This design was run with a modified .lib file in place of the original IHP SG13G2 PDK's. Gate delays, capacitances and power were changed (see the excerpt below), so these are not the results of the original IHP SG13G2. The PDK's .lef, .gds and wire RC files are unchanged.

===== config.mk =====
export PLATFORM = ihp-sg13g2
export DESIGN_NAME = pulse_capture_flat
export DESIGN_NICKNAME = d
export VERILOG_FILES = /design/src/rtl/pulse_capture_pkg.sv /design/src/rtl/pulse_capture_if.sv /design/src/rtl/pulse_capture_acc.sv /design/src/rtl/pulse_capture.sv /design/src/flat_wrapper.sv
export SDC_FILE = /design/constraint.sdc
export NUM_CORES = 1
export LEC_CHECK = 0
export BUFFER_PORTS_ARGS = -buffer_cell sg13g2_buf_1
export CORE_UTILIZATION = 45
export DETAILED_ROUTE_END_ITERATION = 12
export GPL_TIMING_DRIVEN = 0
export LIB_FILES = /design/modified/sg13g2_stdcell_typ_1p20V_25C.lib
export PLACE_DENSITY = 0.67
export SLEW_MARGIN = 20
export SYNTH_ARGS = -nofsm -noshare
export SYNTH_HDL_FRONTEND = slang
export SYNTH_SLANG_ARGS = --single-unit

===== constraint.sdc =====
create_clock -name dclk -period 1.9 [get_ports dclk]
set_clock_uncertainty 0.05 [all_clocks]
set_input_delay 0.19 -clock dclk [delete_from_list [all_inputs] [get_ports dclk]]
set_output_delay 0.19 -clock dclk [all_outputs]
set_load 0.02 [all_outputs]

===== src/rtl/pulse_capture_pkg.sv =====
// Shared types and default widths for the pulse capture receive path.
package pulse_capture_pkg;
   localparam int DATA_W_DEF = 16;
   localparam int SUM_W_DEF  = 32;
   localparam int LEN_W_DEF  = 16;

   // All-ones at default width; narrower accumulators truncate this to their own maximum.
   localparam logic [SUM_W_DEF-1:0] SUM_MAX = '1;

   typedef enum logic [1:0] {
      IDLE  = 2'd0,
      INTEG = 2'd1,
      DEAD  = 2'd2
   } st_t;
endpackage


===== src/rtl/pulse_capture_if.sv =====
// Sample stream, config and result bundle for pulse_capture; BASELINE_SUB_EN adds the baseline input.
interface pulse_capture_if #(
   parameter int DATA_W = pulse_capture_pkg::DATA_W_DEF,
   parameter int SUM_W  = pulse_capture_pkg::SUM_W_DEF,
   parameter int LEN_W  = pulse_capture_pkg::LEN_W_DEF
) ();
   logic              enable;
   logic [DATA_W-1:0] db;
   logic [DATA_W-1:0] trig_th;
   logic [LEN_W-1:0]  evt_len;
   logic [LEN_W-1:0]  dead_time;
`ifdef BASELINE_SUB_EN
   logic [DATA_W-1:0] baseline;
`endif
   logic              busy;
   logic [SUM_W-1:0]  energy;
   logic [DATA_W-1:0] peak;
   logic              energy_valid;
   logic              energy_sat;
   logic [15:0]       trig_count;

`ifdef BASELINE_SUB_EN
   modport master (output enable, db, trig_th, evt_len, dead_time, baseline,
                   input  busy, energy, peak, energy_valid, energy_sat, trig_count);
   modport slave  (input  enable, db, trig_th, evt_len, dead_time, baseline,
                   output busy, energy, peak, energy_valid, energy_sat, trig_count);
`else
   modport master (output enable, db, trig_th, evt_len, dead_time,
                   input  busy, energy, peak, energy_valid, energy_sat, trig_count);
   modport slave  (input  enable, db, trig_th, evt_len, dead_time,
                   output busy, energy, peak, energy_valid, energy_sat, trig_count);
`endif
endinterface


===== src/rtl/pulse_capture_acc.sv =====
// Saturating window accumulator and peak tracker; *_next outputs show the value after this cycle's load/add.
// Zero latency on the next-value outputs, no backpressure.
module pulse_capture_acc #(
   parameter int DATA_W = 16,
   parameter int SUM_W  = 32
) (
   input  logic              clk,
   input  logic              clr,
   input  logic              load,
   input  logic              add,
   input  logic [DATA_W-1:0] smp,
   output logic [SUM_W-1:0]  sum_next,
   output logic [DATA_W-1:0] peak_next,
   output logic              sat_next
);
   import pulse_capture_pkg::*;

   // Valid for SUM_W up to the default width, which covers all supported builds.
   localparam logic [SUM_W-1:0] SAT_VAL = SUM_W'(SUM_MAX);

   logic [SUM_W-1:0]  sum;
   logic [DATA_W-1:0] peak;
   logic              sat;
   logic [SUM_W:0]    wide;

   assign wide = {1'b0, sum} + {1'b0, SUM_W'(smp)};

   always_comb begin
      sum_next  = sum;
      peak_next = peak;
      sat_next  = sat;
      if (load) begin
         sum_next  = SUM_W'(smp);
         peak_next = smp;
         sat_next  = 1'b0;
      end else if (add) begin
         sat_next  = sat | wide[SUM_W];
         sum_next  = sat_next ? SAT_VAL : wide[SUM_W-1:0];
         peak_next = (smp > peak) ? smp : peak;
      end
   end

   always_ff @(posedge clk) begin
      if (clr) begin
         sum  <= '0;
         peak <= '0;
         sat  <= 1'b0;
      end else begin
         sum  <= sum_next;
         peak <= peak_next;
         sat  <= sat_next;
      end
   end
endmodule


===== src/rtl/pulse_capture.sv =====
// Threshold trigger, fixed-window energy/peak capture and dead time; energy_valid exactly evt_len cycles
// after the trigger sample, no backpressure. BASELINE_SUB_EN subtracts a clamped baseline from every sample.
module pulse_capture #(
   parameter int DATA_W = 16,
   parameter int SUM_W  = 32,
   parameter int LEN_W  = 16
) (
   input  logic           dclk,
   input  logic           reset_n,
   pulse_capture_if.slave bus
);
   import pulse_capture_pkg::*;

   st_t               state;
   logic [LEN_W-1:0]  len_l;
   logic [LEN_W-1:0]  dead_l;
   logic [LEN_W-1:0]  cnt;
   logic [DATA_W-1:0] smp;
   logic              trig;
   logic              fin;
   logic [LEN_W-1:0]  fin_dead;
   logic [SUM_W-1:0]  sum_next;
   logic [DATA_W-1:0] peak_next;
   logic              sat_next;

`ifdef BASELINE_SUB_EN
   assign smp = (bus.db > bus.baseline) ? bus.db - bus.baseline : '0;
`else
   assign smp = bus.db;
`endif

   assign trig     = (state == IDLE) && bus.enable && (smp > bus.trig_th);
   // A window of one sample completes on the trigger edge itself.
   assign fin      = (trig && (bus.evt_len <= LEN_W'(1))) ||
                     ((state == INTEG) && (cnt == len_l - LEN_W'(1)));
   assign fin_dead = trig ? bus.dead_time : dead_l;

   pulse_capture_acc #(.DATA_W(DATA_W), .SUM_W(SUM_W)) u_acc (
      .clk       (dclk),
      .clr       (!reset_n),
      .load      (trig),
      .add       (state == INTEG),
      .smp       (smp),
      .sum_next  (sum_next),
      .peak_next (peak_next),
      .sat_next  (sat_next)
   );

   always_ff @(posedge dclk) begin
      if (!reset_n) begin
         state            <= IDLE;
         len_l            <= '0;
         dead_l           <= '0;
         cnt              <= '0;
         bus.busy         <= 1'b0;
         bus.energy       <= '0;
         bus.peak         <= '0;
         bus.energy_valid <= 1'b0;
         bus.energy_sat   <= 1'b0;
         bus.trig_count   <= '0;
      end else begin
         bus.energy_valid <= 1'b0;
         case (state)
            IDLE: begin
               if (trig) begin
                  bus.trig_count <= bus.trig_count + 16'd1;
                  len_l          <= (bus.evt_len == '0) ? LEN_W'(1) : bus.evt_len;
                  dead_l         <= bus.dead_time;
                  cnt            <= LEN_W'(1);
                  state          <= INTEG;
                  bus.busy       <= 1'b1;
               end
            end
            INTEG: cnt <= cnt + LEN_W'(1);
            DEAD: begin
               cnt <= cnt - LEN_W'(1);
               if (cnt == LEN_W'(1)) begin
                  state    <= IDLE;
                  bus.busy <= 1'b0;
               end
            end
            default: state <= IDLE;
         endcase
         if (fin) begin
            bus.energy       <= sum_next;
            bus.peak         <= peak_next;
            bus.energy_sat   <= sat_next;
            bus.energy_valid <= 1'b1;
            if (fin_dead == '0) begin
               state    <= IDLE;
               bus.busy <= 1'b0;
            end else begin
               state    <= DEAD;
               bus.busy <= 1'b1;
               cnt      <= fin_dead;
            end
         end
      end
   end
endmodule


===== src/flat_wrapper.sv =====
// flat-port wrapper written by rule: the top's interface ports become plain ports
module pulse_capture_flat import pulse_capture_pkg::*;
#(
   parameter int DATA_W = 16,
   parameter int SUM_W  = 32,
   parameter int LEN_W  = 16
)
  (dclk, reset_n, bus_enable, bus_db, bus_trig_th, bus_evt_len, bus_dead_time, bus_busy, bus_energy, bus_peak, bus_energy_valid, bus_energy_sat, bus_trig_count);
  pulse_capture_if #(.DATA_W(DATA_W), .SUM_W(SUM_W), .LEN_W(LEN_W)) bus_i ();
  input  logic dclk;
  input  logic reset_n;
  input wire logic [$bits(bus_i.enable)-1:0] bus_enable;
  input wire logic [$bits(bus_i.db)-1:0] bus_db;
  input wire logic [$bits(bus_i.trig_th)-1:0] bus_trig_th;
  input wire logic [$bits(bus_i.evt_len)-1:0] bus_evt_len;
  input wire logic [$bits(bus_i.dead_time)-1:0] bus_dead_time;
  output wire logic [$bits(bus_i.busy)-1:0] bus_busy;
  output wire logic [$bits(bus_i.energy)-1:0] bus_energy;
  output wire logic [$bits(bus_i.peak)-1:0] bus_peak;
  output wire logic [$bits(bus_i.energy_valid)-1:0] bus_energy_valid;
  output wire logic [$bits(bus_i.energy_sat)-1:0] bus_energy_sat;
  output wire logic [$bits(bus_i.trig_count)-1:0] bus_trig_count;
  assign bus_i.enable = bus_enable;
  assign bus_i.db = bus_db;
  assign bus_i.trig_th = bus_trig_th;
  assign bus_i.evt_len = bus_evt_len;
  assign bus_i.dead_time = bus_dead_time;
  assign bus_busy = bus_i.busy;
  assign bus_energy = bus_i.energy;
  assign bus_peak = bus_i.peak;
  assign bus_energy_valid = bus_i.energy_valid;
  assign bus_energy_sat = bus_i.energy_sat;
  assign bus_trig_count = bus_i.trig_count;
  pulse_capture #(.DATA_W(DATA_W), .SUM_W(SUM_W), .LEN_W(LEN_W)) u_core (.dclk(dclk), .reset_n(reset_n), .bus(bus_i));
endmodule

===== ihp-sg13g2_excerpts/config.mk =====
# From ihp-sg13g2/config.mk (excerpt)
# A value set with ?= is a default, which the design's own settings replace.
export DONT_USE_CELLS += \
sg13g2_lgcp_1 \
sg13g2_sighold \
sg13g2_slgcp_1 \
sg13g2_dfrbp_2
export CORE_MARGIN ?= 17.5
export PLACE_DENSITY ?= 0.65
export MIN_ROUTING_LAYER    ?= Metal2
export MAX_ROUTING_LAYER    ?= Metal5

===== ihp-sg13g2_excerpts/tech.lef =====
# From ihp-sg13g2/lef/sg13g2_tech.lef (excerpt)
LAYER Metal1
  TYPE ROUTING ;
  DIRECTION HORIZONTAL ;
  PITCH 0.42 ;
  WIDTH 0.16 ;
END Metal1
LAYER Metal2
  TYPE ROUTING ;
  DIRECTION VERTICAL ;
  PITCH 0.48 ;
  WIDTH 0.20 ;
END Metal2
LAYER Metal3
  TYPE ROUTING ;
  DIRECTION HORIZONTAL ;
  PITCH 0.42 ;
  WIDTH 0.20 ;
END Metal3
LAYER Metal4
  TYPE ROUTING ;
  DIRECTION VERTICAL ;
  PITCH 0.48 ;
  WIDTH 0.20 ;
END Metal4
LAYER Metal5
  TYPE ROUTING ;
  DIRECTION HORIZONTAL ;
  PITCH 0.42 ;
  WIDTH 0.20 ;
END Metal5
# From ihp-sg13g2/lef/sg13g2_stdcell.lef (excerpt)
SITE CoreSite
  CLASS CORE ;
  SIZE 0.48 BY 3.78 ;
END CoreSite

===== ihp-sg13g2_excerpts/setRC.tcl =====
# From ihp-sg13g2/setRC.tcl (excerpt)
# Resistance in kohm and capacitance in pF, per um of wire. Final timing uses extracted values instead.
set_layer_rc -layer Metal2 -resistance 2.53519E-03 -capacitance 1.69121E-04
set_layer_rc -layer Metal3 -resistance 1.54329E-03 -capacitance 1.82832E-04
set_layer_rc -layer Metal4 -resistance 6.31424E-04 -capacitance 1.66454E-04
set_layer_rc -layer Metal5 -resistance 6.84051E-04 -capacitance 8.57431E-05
set_wire_rc -signal -resistance 2.07259E-03 -capacitance 1.73072E-04
set_wire_rc -clock -resistance 2.48603E-03 -capacitance 1.44812E-04

===== ihp-sg13g2_excerpts/modified/cells.lib =====
/* modified .lib: these are not the original PDK's values */
/* An excerpt, not the whole library; the values are the modified ones that the flow read. Cells:
   for some kinds of gate, the type with the most total area after synthesis of the first run. Some
   cells of the worst setup path after synthesis of the first run are included. Delay tables are
   given for some arcs of that path, cut to the rows and columns near its slews and loads. Where
   several tables fit an arc's edges, the slowest sets its delay; tables that set no delay on this
   path are left out. The other tables are samples, cut to their first index points. Everything else
   is left out. */
/* /design/modified/sg13g2_stdcell_typ_1p20V_25C.lib (modified) */
library (sg13g2_stdcell_typ_1p20V_25C) {
  delay_model : table_lookup;
  capacitive_load_unit (1,pf);
  leakage_power_unit : "1pW";
  time_unit : "1ns";
  voltage_unit : "1V";
  nom_voltage : 1.2;
  power_lut_template (POWER_7x7ds1) {
    variable_1 : input_transition_time;
    variable_2 : total_output_net_capacitance;
  }
  lu_table_template (TIMING_DELAY_7x7ds1) {
    variable_1 : input_net_transition;
    variable_2 : total_output_net_capacitance;
  }
  power_lut_template (passive_POWER_7x1ds1) {
    variable_1 : input_transition_time;
  }
  cell (sg13g2_a21oi_1) {
    area : 9.072;
    cell_leakage_power : 201.48;
    pin (Y) {
      direction : "output";
      function : "!((A1*A2)+B1)";
    }
    pin (A1) {
      direction : "input";
      capacitance : 0.00286322;
      rise_capacitance : 0.00283662;
      fall_capacitance : 0.00288982;
    }
    pin (A2) {
      direction : "input";
      capacitance : 0.00289702;
      rise_capacitance : 0.00294103;
      fall_capacitance : 0.002853;
    }
    pin (B1) {
      direction : "input";
      capacitance : 0.00273438;
      rise_capacitance : 0.00280136;
      fall_capacitance : 0.0026674;
    }
  }
  cell (sg13g2_a221oi_1) {
    area : 14.5152;
    pin (Y) {
      direction : "output";
      function : "!((A1*A2)+(B1*B2)+C1)";
      timing () {
        related_pin : "B1";
        timing_sense : negative_unate;
        timing_type : combinational;
        when : "(A1 * !A2 * B2 * !C1)";
        cell_rise (TIMING_DELAY_7x7ds1) {
          index_1 ("0.0186, 0.0966");
          index_2 ("0.001, 0.0234, 0.039");
          values ( \
            "0.056307, 0.174777, 0.255934", \
            "0.0720419, 0.19231, 0.27382" \
          );
        }
      }
    }
    pin (A1) {
      direction : "input";
      capacitance : 0.00281822;
      rise_capacitance : 0.00279419;
      fall_capacitance : 0.00284226;
    }
    pin (A2) {
      direction : "input";
      capacitance : 0.00285235;
      rise_capacitance : 0.00289822;
      fall_capacitance : 0.00280648;
    }
    pin (B1) {
      direction : "input";
      capacitance : 0.0027783;
      rise_capacitance : 0.0027704;
      fall_capacitance : 0.00278621;
    }
    pin (B2) {
      direction : "input";
      capacitance : 0.00286956;
      rise_capacitance : 0.00293099;
      fall_capacitance : 0.00280814;
    }
    pin (C1) {
      direction : "input";
      capacitance : 0.0027131;
      rise_capacitance : 0.0027867;
      fall_capacitance : 0.00263951;
    }
  }
  cell (sg13g2_and2_1) {
    area : 9.072;
    cell_leakage_power : 264.211;
    pin (X) {
      direction : "output";
      function : "(A*B)";
      timing () {
        related_pin : "B";
        timing_sense : positive_unate;
        timing_type : combinational;
        cell_fall (TIMING_DELAY_7x7ds1) {
          index_1 ("0.0186, 0.0966");
          index_2 ("0.001, 0.0234, 0.039");
          values ( \
            "0.0362524, 0.0695993, 0.0902806", \
            "0.0574459, 0.09146, 0.112226" \
          );
        }
      }
    }
    pin (A) {
      direction : "input";
      capacitance : 0.00272054;
      rise_capacitance : 0.00272248;
      fall_capacitance : 0.00271859;
    }
    pin (B) {
      direction : "input";
      capacitance : 0.00271365;
      rise_capacitance : 0.00277077;
      fall_capacitance : 0.00265653;
    }
  }
  cell (sg13g2_buf_1) {
    area : 7.2576;
    cell_leakage_power : 124.658;
    pin (X) {
      direction : "output";
      function : "A";
    }
    pin (A) {
      direction : "input";
      capacitance : 0.00248973;
      rise_capacitance : 0.002522;
      fall_capacitance : 0.00245746;
    }
  }
  cell (sg13g2_buf_4) {
    area : 14.5152;
    pin (X) {
      direction : "output";
      function : "A";
      timing () {
        related_pin : "A";
        timing_sense : positive_unate;
        timing_type : combinational;
        cell_fall (TIMING_DELAY_7x7ds1) {
          index_1 ("0.0186, 0.0966");
          index_2 ("0.001, 0.0936, 0.156");
          values ( \
            "0.040589, 0.0823199, 0.105338", \
            "0.0648993, 0.107286, 0.130406" \
          );
        }
      }
    }
    pin (A) {
      direction : "input";
      capacitance : 0.00407237;
      rise_capacitance : 0.00424512;
      fall_capacitance : 0.00389962;
    }
  }
  cell (sg13g2_dfrbpq_1) {
    area : 48.9888;
    cell_leakage_power : 566.673;
    pin (Q) {
      direction : "output";
      function : "IQ";
      timing () {
        related_pin : "CLK";
        timing_sense : non_unate;
        timing_type : rising_edge;
        cell_fall (TIMING_DELAY_7x7ds1) {
          index_1 ("0.0186, 0.0966, 0.174");
          index_2 ("0.001, 0.0234");
          values ( \
            "0.112628, 0.152656", \
            "0.140083, 0.180203", \
            "0.158539, 0.198638" \
          );
        }
      }
    }
    pin (CLK) {
      direction : "input";
      capacitance : 0.00279738;
      rise_capacitance : 0.00299904;
      fall_capacitance : 0.0025621;
      internal_power () {
        rise_power (passive_POWER_7x1ds1) {
          index_1 ("0.0186, 0.0966");
          values ( \
            "0.00938978, 0.00906142" \
          );
        }
      }
    }
    pin (D) {
      direction : "input";
      capacitance : 0.00143382;
      rise_capacitance : 0.00142363;
      fall_capacitance : 0.00144402;
    }
    pin (RESET_B) {
      direction : "input";
      capacitance : 0.00513753;
      rise_capacitance : 0.00514756;
      fall_capacitance : 0.00512916;
    }
    ff (IQ,IQN) {
      clear : "RESET_B'";
      clocked_on : "CLK";
      next_state : "D";
    }
  }
  cell (sg13g2_inv_1) {
    area : 5.4432;
    cell_leakage_power : 132.307;
    pin (Y) {
      direction : "output";
      function : "!(A)";
      timing () {
        related_pin : "A";
        timing_sense : negative_unate;
        timing_type : combinational;
        cell_rise (TIMING_DELAY_7x7ds1) {
          index_1 ("0.0186, 0.0966");
          index_2 ("0.001, 0.0234, 0.039");
          values ( \
            "0.0137783, 0.0568809, 0.0858518", \
            "0.0266884, 0.0853439, 0.115469" \
          );
        }
      }
    }
    pin (A) {
      direction : "input";
      capacitance : 0.00237998;
      rise_capacitance : 0.00242294;
      fall_capacitance : 0.00233704;
    }
  }
  cell (sg13g2_mux2_1) {
    area : 18.144;
    cell_leakage_power : 529.629;
    pin (X) {
      direction : "output";
      function : "(!S*A0)+(S*A1)";
      timing () {
        related_pin : "A0";
        timing_sense : positive_unate;
        timing_type : combinational;
        cell_rise (TIMING_DELAY_7x7ds1) {
          index_1 ("0.0186, 0.0966");
          index_2 ("0.001, 0.0234, 0.039");
          values ( \
            "0.0505456, 0.0957274, 0.124127", \
            "0.0732667, 0.118661, 0.147123" \
          );
        }
      }
      internal_power () {
        related_pin : "S";
        rise_power (POWER_7x7ds1) {
          index_1 ("0.0186, 0.0966, 0.174");
          index_2 ("0.001, 0.0234");
          values ( \
            "0.00490146, 0.00510698", \
            "0.00485213, 0.00504723", \
            "0.00483528, 0.00499215" \
          );
        }
      }
    }
    pin (A0) {
      direction : "input";
      capacitance : 0.0025303;
      rise_capacitance : 0.00256894;
      fall_capacitance : 0.00249165;
    }
    pin (A1) {
      direction : "input";
      capacitance : 0.002625;
      rise_capacitance : 0.00266348;
      fall_capacitance : 0.00258651;
    }
    pin (S) {
      direction : "input";
      capacitance : 0.00459578;
      rise_capacitance : 0.0046379;
      fall_capacitance : 0.00455367;
    }
  }
  cell (sg13g2_nand2_1) {
    area : 7.2576;
    cell_leakage_power : 95.0574;
    pin (Y) {
      direction : "output";
      function : "!(A*B)";
      timing () {
        related_pin : "A";
        timing_sense : negative_unate;
        timing_type : combinational;
        cell_rise (TIMING_DELAY_7x7ds1) {
          index_1 ("0.0186, 0.0966, 0.174");
          index_2 ("0.001, 0.0234");
          values ( \
            "0.011359, 0.0434302", \
            "0.0218528, 0.0647565", \
            "0.0270896, 0.081654" \
          );
        }
      }
      internal_power () {
        related_pin : "B";
        rise_power (POWER_7x7ds1) {
          index_1 ("0.0186, 0.0966");
          index_2 ("0.001, 0.0234, 0.039");
          values ( \
            "0.00151534, 0.00162995, 0.00161078", \
            "0.00139683, 0.0015242, 0.00152824" \
          );
        }
      }
    }
    pin (A) {
      direction : "input";
      capacitance : 0.00239532;
      rise_capacitance : 0.00242994;
      fall_capacitance : 0.0023607;
    }
    pin (B) {
      direction : "input";
      capacitance : 0.00247184;
      rise_capacitance : 0.0025697;
      fall_capacitance : 0.00237397;
    }
  }
  cell (sg13g2_nor2_1) {
    area : 7.2576;
    cell_leakage_power : 137.653;
    pin (Y) {
      direction : "output";
      function : "!(A+B)";
    }
    pin (A) {
      direction : "input";
      capacitance : 0.0035576;
      rise_capacitance : 0.00352425;
      fall_capacitance : 0.00359094;
    }
    pin (B) {
      direction : "input";
      capacitance : 0.0034153;
      rise_capacitance : 0.00350154;
      fall_capacitance : 0.00332905;
    }
  }
  cell (sg13g2_nor3_2) {
    area : 16.3296;
    pin (Y) {
      direction : "output";
      function : "!(A+B+C)";
      timing () {
        related_pin : "C";
        timing_sense : negative_unate;
        timing_type : combinational;
        cell_rise (TIMING_DELAY_7x7ds1) {
          index_1 ("0.0186, 0.0966, 0.174");
          index_2 ("0.001, 0.0468");
          values ( \
            "0.0245379, 0.134369", \
            "0.0368495, 0.149905", \
            "0.0444093, 0.166127" \
          );
        }
      }
    }
    pin (A) {
      direction : "input";
      capacitance : 0.00673884;
      rise_capacitance : 0.00666187;
      fall_capacitance : 0.0068158;
    }
    pin (B) {
      direction : "input";
      capacitance : 0.00672961;
      rise_capacitance : 0.00672768;
      fall_capacitance : 0.00673152;
    }
    pin (C) {
      direction : "input";
      capacitance : 0.00651906;
      rise_capacitance : 0.00671949;
      fall_capacitance : 0.00631863;
    }
  }
  cell (sg13g2_o21ai_1) {
    area : 9.072;
    cell_leakage_power : 291.272;
    pin (Y) {
      direction : "output";
      function : "!((A1+A2)*B1)";
      timing () {
        related_pin : "A2";
        timing_sense : negative_unate;
        timing_type : combinational;
        cell_fall (TIMING_DELAY_7x7ds1) {
          index_1 ("0.0186, 0.0966, 0.174");
          index_2 ("0.001, 0.0234");
          values ( \
            "0.029885, 0.101591", \
            "0.0475499, 0.128243", \
            "0.0572062, 0.150216" \
          );
        }
      }
    }
    pin (A1) {
      direction : "input";
      capacitance : 0.00387728;
      rise_capacitance : 0.00398381;
      fall_capacitance : 0.00377076;
    }
    pin (A2) {
      direction : "input";
      capacitance : 0.00384169;
      rise_capacitance : 0.00405667;
      fall_capacitance : 0.00362671;
    }
    pin (B1) {
      direction : "input";
      capacitance : 0.00369107;
      rise_capacitance : 0.00379456;
      fall_capacitance : 0.00358759;
    }
  }
  cell (sg13g2_or2_1) {
    area : 9.072;
    cell_leakage_power : 206.811;
    pin (X) {
      direction : "output";
      function : "(A+B)";
    }
    pin (A) {
      direction : "input";
      capacitance : 0.00237;
      rise_capacitance : 0.00236093;
      fall_capacitance : 0.00237906;
    }
    pin (B) {
      direction : "input";
      capacitance : 0.00220524;
      rise_capacitance : 0.002255;
      fall_capacitance : 0.00215546;
    }
  }
  cell (sg13g2_or3_1) {
    area : 12.7008;
    pin (X) {
      direction : "output";
      function : "(A+B+C)";
      timing () {
        related_pin : "A";
        timing_sense : positive_unate;
        timing_type : combinational;
        cell_fall (TIMING_DELAY_7x7ds1) {
          index_1 ("0.0186, 0.0966");
          index_2 ("0.001, 0.0234");
          values ( \
            "0.119668, 0.187118", \
            "0.143976, 0.211565" \
          );
        }
      }
    }
    pin (A) {
      direction : "input";
      capacitance : 0.00249046;
      rise_capacitance : 0.00250062;
      fall_capacitance : 0.00248031;
    }
    pin (B) {
      direction : "input";
      capacitance : 0.00242652;
      rise_capacitance : 0.0024618;
      fall_capacitance : 0.00239124;
    }
    pin (C) {
      direction : "input";
      capacitance : 0.00230696;
      rise_capacitance : 0.00239941;
      fall_capacitance : 0.00221451;
    }
  }
  cell (sg13g2_tiehi) {
    area : 7.2576;
    cell_leakage_power : 111.487;
    pin (L_HI) {
      direction : "output";
      function : "1";
    }
  }
  cell (sg13g2_xnor2_1) {
    area : 14.5152;
    cell_leakage_power : 373.953;
    pin (Y) {
      direction : "output";
      function : "!(A^B)";
      timing () {
        related_pin : "A";
        timing_sense : non_unate;
        timing_type : combinational;
        cell_rise (TIMING_DELAY_7x7ds1) {
          index_1 ("0.0186, 0.0966, 0.174");
          index_2 ("0.001, 0.0234, 0.039");
          values ( \
            "0.0310058, 0.106257, 0.157518", \
            "0.0467045, 0.124592, 0.176061", \
            "0.0564569, 0.140429, 0.192343" \
          );
        }
      }
    }
    pin (A) {
      direction : "input";
      capacitance : 0.00584666;
      rise_capacitance : 0.00588118;
      fall_capacitance : 0.00581214;
    }
    pin (B) {
      direction : "input";
      capacitance : 0.00529184;
      rise_capacitance : 0.00531399;
      fall_capacitance : 0.00526969;
    }
  }
}

The following results are with the modified .lib, not the original.
**The excerpt's cells in the synthesized netlist of the first run**

Instances and area:

| library cell | number | total area (sq um) |
|---|---|---|
| dfrbpq_1 | 166 | 8,132.1 |
| mux2_1 | 53 | 961.6 |
| nand2_1 | 132 | 958.0 |
| nor2_1 | 131 | 950.7 |
| o21ai_1 | 93 | 843.7 |
| xnor2_1 | 47 | 682.2 |
| a21oi_1 | 70 | 635.0 |
| and2_1 | 70 | 635.0 |
| buf_1 | 64 | 464.5 |
| a221oi_1 | 27 | 391.9 |
| inv_1 | 47 | 255.8 |
| or2_1 | 15 | 136.1 |
| buf_4 | 9 | 130.6 |
| nor3_2 | 4 | 65.3 |
| or3_1 | 4 | 50.8 |
| tiehi | 1 | 7.3 |
| types not in the excerpt (20) | 342 | 3,733.0 |
| total | 1,275 | 19,033.8 |

**Cell delays on the worst setup path before layout of the first run**

No wires, ideal clock.

- Path type: register to register
- Launch clock arrival: 0.0000 ns

Arc by arc:

| library cell | arc | edge in and out | slew at the input (ns) | fanout | output load (pF) | arc delay (ns) | output arrival (ns) |
|---|---|---|---|---|---|---|---|
| dfrbpq_1 | CLK to Q | rise to fall | 0.0000 | 1 | 0.0093 | 0.1208 | 0.1208 |
| buf_8 | A to X | fall to fall | 0.0279 | 10 | 0.0308 | 0.0507 | 0.1715 |
| or3_1 | A to X | fall to fall | 0.0178 | 1 | 0.0028 | 0.1249 | 0.2964 |
| buf_2 | A to X | fall to fall | 0.0304 | 4 | 0.0108 | 0.0518 | 0.3483 |
| or4_1 | D to X | fall to fall | 0.0197 | 3 | 0.0081 | 0.1518 | 0.5000 |
| or2_1 | B to X | fall to fall | 0.0526 | 1 | 0.0039 | 0.0975 | 0.5976 |
| buf_4 | A to X | fall to fall | 0.0280 | 6 | 0.0174 | 0.0510 | 0.6485 |
| or2_1 | A to X | fall to fall | 0.0186 | 1 | 0.0039 | 0.0910 | 0.7395 |
| buf_4 | A to X | fall to fall | 0.0279 | 3 | 0.0152 | 0.0499 | 0.7894 |
| nor3_2 | C to Y | fall to rise | 0.0176 | 5 | 0.0153 | 0.0587 | 0.8481 |
| and2_1 | B to X | rise to rise | 0.0699 | 1 | 0.0041 | 0.0594 | 0.9075 |
| o21ai_1 | A2 to Y | rise to fall | 0.0186 | 1 | 0.0028 | 0.0356 | 0.9431 |
| a221oi_1 | B1 to Y | fall to rise | 0.0288 | 1 | 0.0040 | 0.0742 | 1.0173 |
| o21ai_1 | A1 to Y | rise to fall | 0.0714 | 1 | 0.0027 | 0.0547 | 1.0720 |
| and2_1 | B to X | fall to fall | 0.0315 | 1 | 0.0014 | 0.0404 | 1.1124 |

- Arrival: 1.1124 ns
- Required time: 1.7666 ns
- Path slack: 0.6542 ns

The following results are with the modified .lib, not the original.
==> metrics.md, run 1 <==
| Metric | Value |
|---|---|
| Status | `finished, violations left` |
| Violated checks | `fanout limit` |
| TAP cells | `0` |
| R2r endpoint | `u_core.cnt[8]` |
| Root Buffer | `buf_8` |
| Hold EP | `u_core.len_l[3]` |
| Tmin final | `1780 ps` |
| Commonest non-fill, non-tap cell in the layout | `buf_1` |
| Primary FF master, synth | `dfrbpq_1` |
| Peak supply drop | `11.9 mV` |
| Hold_sp | `bus_evt_len[3]` |
| Die X | `241 microns` |
| Hold WC Path Type | `primary input to register` |
| Initial antenna violation count | `0` |
| Vias per cell | `6.01` |
| Slew @ Worst Pin | `284 ps` |
| Slew Limit Fails | `0` |
| Full die area | `57,900 sq um` |
| First-pass DRT Iterations | `5` |
| Share of cells above drive strength 1 | `6.24%` |
| Area Growth Syn to Fin | `22.8%` |
| Detailed placement HPWL | `about 38 mm` |
| Final hold vios | `0` |
| Most frequent cells in the layout | `256 x buf_1, 166 x dfrbpq_1, 166 x tiehi` |
| Synthesized area per cell | `14.9 sq um` |
| Core box area | `41,800 sq um` |
| Max-fanout violation count | `1` |
| Seq/Total Area, Yosys | `42.7%` |
| Critical path class | `primary input to register` |
| Cell accounting for the most synthesized area | `dfrbpq_1` |
| Leading post-synthesis cells by cell area | `dfrbpq_1 43%, mux2_1 5.1%, nand2_1 5.0%, nor2_1 5.0%, o21ai_1 4.4%` |
| Fmax | `about 560 MHz` |
| Place WS | `-238 ps` |
| Initial Util | `45.5%` |
| Number of H-tree levels | `5` |
| Detail Route Antenna Nets | `0` |
| Die Height | `between 200 and 250 microns` |
| P per Cell Area | `399 nW/um^2` |
| Crit path DAT | `1870 ps` |
| WP data required | `around 2000 ps` |
| TritonCTS Buffers | `just under 50` |
| CTS tree | `done` |
| Mapped Cells | `1,275` |
| GRT Total Usage | `11.0%` |
| Worst R2R Path Depth | `17` |
| Port-buffer cells | `122` |
| CTS Sinks | `166` |
| Total Wirelength | `47.8 mm` |
| Gpl congestion | `0.492` |
| Filler cells | `2,366` |
| Grt ovf | `0` |
| Setup TNS | `0 ps` |
| Final nets | `1,763` |
| Leak pwr | `2280 nW` |
| Startpoint types | `primary input` |
| Yosys warns | `1` |
| Number of cells on the worst hold path | `3` |
| DR iter-0 viols | `728` |
| Row count | `54` |
| Final setup violating endpoints | `0` |
| Worst-path clk slew | `20 ps` |
| Worst reg2reg path startpoint | `u_core.len_l[1]` |
| Reg-to-reg slack, setup | `160 ps` |
| Clk Latency, worst-skew pair | `240 ps` |
| RSZ-0062 raised after global routing | `false` |
| Drt drc | `0` |
| Fin worst setup slack | `between 100 and 150 ps` |
| Maximum clock path buffer count | `3` |
| DR vias | `10,211` |
| Synth unique cells | `36` |
| Synthesized cell area | `between 15,000 and 20,000 sq um` |
| Synth Register Bits | `166` |
| Io pins | `134` |
| Vias in the first global route | `10,297` |
| Post-synth top area share | `42.7%` |
| Crit path max fanout | `8` |
| Final period util | `93.6%` |
| Number of max-cap violations | `0` |
| Max-slew headroom | `between 80% and 90%` |
| Endpoint class of the critical path | `register` |
| Per-cell routed wire length | `between 20 and 30 microns` |
| Largest net degree at the start of global routing | `17` |
| First-pass GRT wire length | `72.8 mm` |
| ANT cells | `0` |
timing repair:
| item | 4_1_cts | 5_1_grt |
|---|---|---|
| setup endpoints to repair | 7 | 24 |
| pin swaps | 1 | 0 |
| hold buffers | 10 | 0 |
| endpoints found under the hold margin | 10 | 0 |
| resized for setup | 0 | 2 |
| setup buffers | 2 | 0 |
report_power, final:
| part | switching [W] | internal [W] | total (W) |
|---|---|---|---|
| registers | 0.0000931 | 0.00425 | 0.00435 |
| logic | 0.00103 | 0.000534 | 0.00156 |
| clock network | 0.00124 | 0.00217 | 0.00341 |
stage by stage:
| step | utilization [%] | cell area (sq um) | power [W] | instances | hold WS (ps) |
|---|---|---|---|---|---|
| floorplan | - | 20200 | 0.00540 | 1440 | 137 |
| global placement | 50.5 | 21100 | 0.00577 | 1562 | 137 |
| detailed placement | 51.7 | 21600 | 0.00587 | 1633 | 138 |
| CTS | 55.9 | 23400 | 0.00931 | 1700 | 1.17 |
| global route | 55.9 | 23400 | 0.00967 | 1700 | 7.48 |
| finish | 55.9 | 23400 | 0.00932 | 1700 | 20.9 |
cell usage after synthesis (34+ instances only):
library cell	count
dfrbpq_1	166
nand2_1	132
nor2_1	131
o21ai_1	93
a21oi_1	70
and2_1	70
buf_1	64
mux2_1	53
inv_1	47
xnor2_1	47
nand3_1	41
xor2_1	39
nor2b_1	37
nor4_1	34
sequential cells by signal, summed over array words and instances (netlist names):
name	count
u_core.bus.busy	1
u_core.bus.energy	32
u_core.bus.energy_sat	1
u_core.bus.energy_valid	1
u_core.bus.peak	16
u_core.bus.trig_count	16
u_core.cnt	16
u_core.dead_l	16
u_core.len_l	16
u_core.state	2
u_core.u_acc.peak	16
u_core.u_acc.sat	1
u_core.u_acc.sum	32
worst max-delay path by stage:
| stage | startpoint | to | slack [ps] |
|---|---|---|---|
| detailed placement | bus_db[11] | u_core.cnt[8] | -240 |
| finish | bus_db[11] | u_core.cnt[8] | 120 |
| CTS | bus_db[11] | u_core.cnt[8] | 20 |
| floorplan | u_core.cnt[1] | u_core.cnt[14] | 650 |
| global route | bus_db[11] | u_core.bus.energy[4] | 7 |
| global placement | bus_db[4] | u_core.bus.peak[14] | 230 |
worst max-delay path, stage by stage:
cell     delay (ps)
buf_1            60
buf_2            60
buf_1           110
nor2b_1          30
nor4_1          110
nand4_1         130
a21o_1           80
and3_1           60
a21o_1           70
buf_2            70
buf_2           100
o21ai_1          90
buf_4            70
buf_2           110
buf_4            90
buf_1           130
buf_4            90
buf_1           130
nand2_1          50
a21oi_1          40
layout make-up:
cell class | instances | area, sq um | share of cell area, %
Buffer | 102 | 873 | 3.73
Timing Repair Buffer | 205 | 1590 | 6.80
Inverter | 47 | 256 | 1.09
Clock buffer | 55 | 1560 | 6.67
Tie cell | 166 | 1200 | 5.15
Sequential cell | 166 | 8130 | 34.8
Multi-Input combinational cell | 959 | 9770 | 41.8
kinds of logic (layout without fill, tap and decap cells):
group / count (synthesis) / count (layout) / share of synthesized area, %
other: 1 / 166 / 0.0381
flip-flops: 166 / 166 / 42.7
XOR/XNOR: 86 / 86 / 6.56
multiplexers: 54 / 54 / 5.25
AO/OA/AOI/OAI: 243 / 243 / 13.1
AND/OR/NAND/NOR: 576 / 576 / 26.4
buffers and inverters: 149 / 409 / 5.93
metal layers:
metal | routed length, microns | track usage (%) | up-vias
Metal1 | - | - | 5176
Metal5 | 35 | 0 | -
Metal4 | 2690 | 0.755 | 9
Metal3 | 21100 | 17.4 | 370
Metal2 | 24000 | 26.9 | 4656
Note: power is estimated with default switching activity, not from simulation.
==> inputs of run 2 (changes only) <==
Settings changed: MAX_ROUTING_LAYER set to Metal4.
The following results are with the modified .lib, not the original.
==> run 2 against run 1 <==
The flow still finishes with violations (fanout limit). Setup slack lost 8.6 ps. First-iteration DRC count up 1.2%. Register-to-register slack worse by 20 ps. Fmax shrank 0.48%.
==> metrics.md, run 2 (synthesized netlist as in run 1, its figures left out) <==
| Metric | Value |
|---|---|
| Port-buffer cells | `122 (unchanged)` |
| Most frequent cells in the layout | `256 x buf_1, 166 x dfrbpq_1, 166 x tiehi (unchanged)` |
| Crit path DAT | `1880 ps (was 1870 ps)` |
| Final hold vios | `0 (unchanged)` |
| Initial antenna violation count | `0 (unchanged)` |
| Final period util | `94.0% (was 93.6%)` |
| Area Growth Syn to Fin | `22.8% (unchanged)` |
| Initial Util | `45.5% (unchanged)` |
| Clock Power Share | `36.6% (about the same)` |
| CTS tree | `done (unchanged)` |
| DR iter-0 viols | `737 (was 728)` |
| Largest net degree at the start of global routing | `17 (unchanged)` |
| Detail Route Antenna Nets | `0 (unchanged)` |
| Peak supply drop | `11.9 mV (about the same)` |
| Root Buffer | `buf_8 (unchanged)` |
| Slew @ Worst Pin | `303 ps (was 284 ps)` |
| Worst reg2reg path startpoint | `u_core.len_l[0] (was u_core.len_l[1])` |
| Detailed placement HPWL | `38.2 mm (unchanged)` |
| TAP cells | `0 (unchanged)` |
| Gpl congestion | `0.609 (was 0.492)` |
| Commonest non-fill, non-tap cell in the layout | `buf_1 (unchanged)` |
| Total Wirelength | `47.8 mm (about the same)` |
| Drt drc | `0 (unchanged)` |
| Violated checks | `fanout limit (unchanged)` |
| Final setup violating endpoints | `0 (unchanged)` |
| Leading registers by flop count | `u_core.bus.energy: 32 flops, u_core.u_acc.sum: 32 flops (unchanged)` |
| Startpoint types | `primary input (unchanged)` |
| Tmin final | `1790 ps (was 1780 ps)` |
| First-pass GRT wire length | `72.9 mm (was 72.8 mm)` |
| Final nets | `1,763 (unchanged)` |
| Die Height | `241 microns (unchanged)` |
| RSZ-0062 raised after global routing | `false (unchanged)` |
| CTS Sinks | `166 (unchanged)` |
| DR vias | `10,187 (was 10,211)` |
| Crit. Startpoint | `bus_db[11] (unchanged)` |
| First-pass DRT Iterations | `5 (unchanged)` |
| Register Area | `8130 sq um (unchanged)` |
| Critical path class | `primary input to register (unchanged)` |
| Vias in the first global route | `10,363 (was 10,297)` |
| Full die area | `57,900 sq um (unchanged)` |
| Endpoint class of the critical path | `register (unchanged)` |
| Filler cells | `2,366 (unchanged)` |
| R2r endpoint | `u_core.cnt[8] (unchanged)` |
| Post-DP Area | `21,600 sq um (unchanged)` |
| Hold WC Path Type | `primary input to register (unchanged)` |
| Number of H-tree levels | `5 (unchanged)` |
| Status | `finished, violations left (unchanged)` |
| Number of cells on the worst hold path | `3 (unchanged)` |
| Grt ovf | `0 (unchanged)` |
| Reg-to-reg slack, setup | `140 ps (was 160 ps)` |
| Switching pwr | `0.00235 W (was 0.00236 W)` |
| Core box area | `41,800 sq um (unchanged)` |
| Worst setup endpoint | `u_core.cnt[8] (unchanged)` |
| Io pins | `134 (unchanged)` |
| Sequential Power Share | `46.7% (was 46.6%)` |
| Vias per cell | `5.99 (was 6.01)` |
| Die X | `241 microns (unchanged)` |
| Worst-path clk slew | `20 ps (about the same)` |
| Internal power | `0.00696 W (about the same)` |
| Power Total | `0.00931 W (was 0.00932 W)` |
| Share of cells above drive strength 1 | `6.24% (unchanged)` |
| Fmax | `560 MHz (was 563 MHz)` |
| Slew Limit Fails | `0 (unchanged)` |
| Crit path max fanout | `8 (unchanged)` |
| Share of total power in combinational logic | `16.7% (about the same)` |
| Row count | `54 (unchanged)` |
| Sw Share | `25.3% (was 25.4%)` |
| WP data required | `2000 ps (about the same)` |
| Maximum clock path buffer count | `3 (unchanged)` |
| Max-fanout violation count | `1 (unchanged)` |
| Per-cell routed wire length | `28.1 microns (about the same)` |
| ANT cells | `0 (unchanged)` |
| Number of max-cap violations | `0 (unchanged)` |
| P per Cell Area | `398 nW/um^2 (was 399 nW/um^2)` |
| Multi-input gate area | `9770 sq um (unchanged)` |
| Leak pwr | `2280 nW (unchanged)` |
| Worst R2R Path Depth | `17 (unchanged)` |
| TritonCTS Buffers | `49 (unchanged)` |
| Max-slew headroom | `87.9% (was 88.7%)` |
| Clk Latency, worst-skew pair | `240 ps (about the same)` |
| GRT Total Usage | `15.2% (was 11.0%)` |
| Design area | `23,400 sq um (unchanged)` |
-- run 2: cell counts in the layout (fill, tap and decap cells not counted) --
No cell type changed its count.
-- run 2: final cells by class --
type | count | share of cell area [%]
Multi-Input combinational cell | 959 | 41.8
Sequential cell | 166 | 34.8
Timing Repair Buffer | 205 | 6.80
Clock buffer | 55 | 6.67
Tie cell | 166 | 5.15
Buffer | 102 | 3.73
Inverter | 47 | 1.09
-- run 2: critical path: stages --
cell and delay [ps]:
buf_1 60, buf_2 60, buf_1 110, nor2b_1 30, nor4_1 100, nand4_1 120, a21o_1 90, and3_1 60
a21o_1 70, buf_2 80, buf_2 100, o21ai_1 90, buf_4 70, buf_2 110, buf_4 90, buf_1 140
buf_4 100, buf_1 130, nand2_1 40, a21oi_1 40
-- run 2: worst min-delay path by stage --
| stage | slack [ps] | from | endpoint |
|---|---|---|---|
| after floorplan | 140 | u_core.len_l[15] | u_core.len_l[15] |
| after global placement | 140 | u_core.bus.energy[31] | u_core.bus.energy[31] |
| after detailed placement | 140 | u_core.bus.energy[22] | u_core.bus.energy[22] |
| after CTS | 1 | bus_evt_len[1] | u_core.len_l[1] |
| after global routing | 6 | bus_evt_len[1] | u_core.len_l[1] |
| final | 20 | bus_evt_len[3] | u_core.len_l[3] |
-- run 2: per-layer routing --
layer,track usage [%],vias to the layer above,routed length (microns)
Metal5,-,-,0
Metal4,0.755,0,2880
Metal3,17.3,355,21200
Metal2,27.0,4654,23700
Metal1,-,5178,-
-- run 2: timing repair --
| action | CTS | global route |
|---|---|---|
| hold endpoints to repair | 10 | 0 |
| pin swaps | 1 | 0 |
| setup endpoints to repair | 7 | 23 |
| resized for setup | 0 | 2 |
| setup buffers | 2 | 0 |
| hold buffers | 10 | 0 |
-- run 2: metrics by stage --
step           TNS [ps]  hold slack (ps)  utilization (%)  cells  setup WS, ps
5_1_grt               0             6.41             55.9   1700          8.88
3_5_place_dp      -5420              138             51.7   1633          -238
4_1_cts               0             1.17             55.9   1700          17.7
3_3_place_gp          0              137             50.5   1562           227
2_1_floorplan         0              137                -   1440           654
6_report              0             22.5             55.9   1700           114
-- run 2: power by group through the flow --
stage | Clock [W] | Combinational [W] | Sequential, W
after CTS | 0.00344 | 0.00153 | 0.00435
after floorplan | 0 | 0.00106 | 0.00434
after global placement | 0 | 0.00140 | 0.00436
final | 0.00341 | 0.00156 | 0.00435
after detailed placement | 0 | 0.00150 | 0.00437
after global routing | 0.00359 | 0.00172 | 0.00436
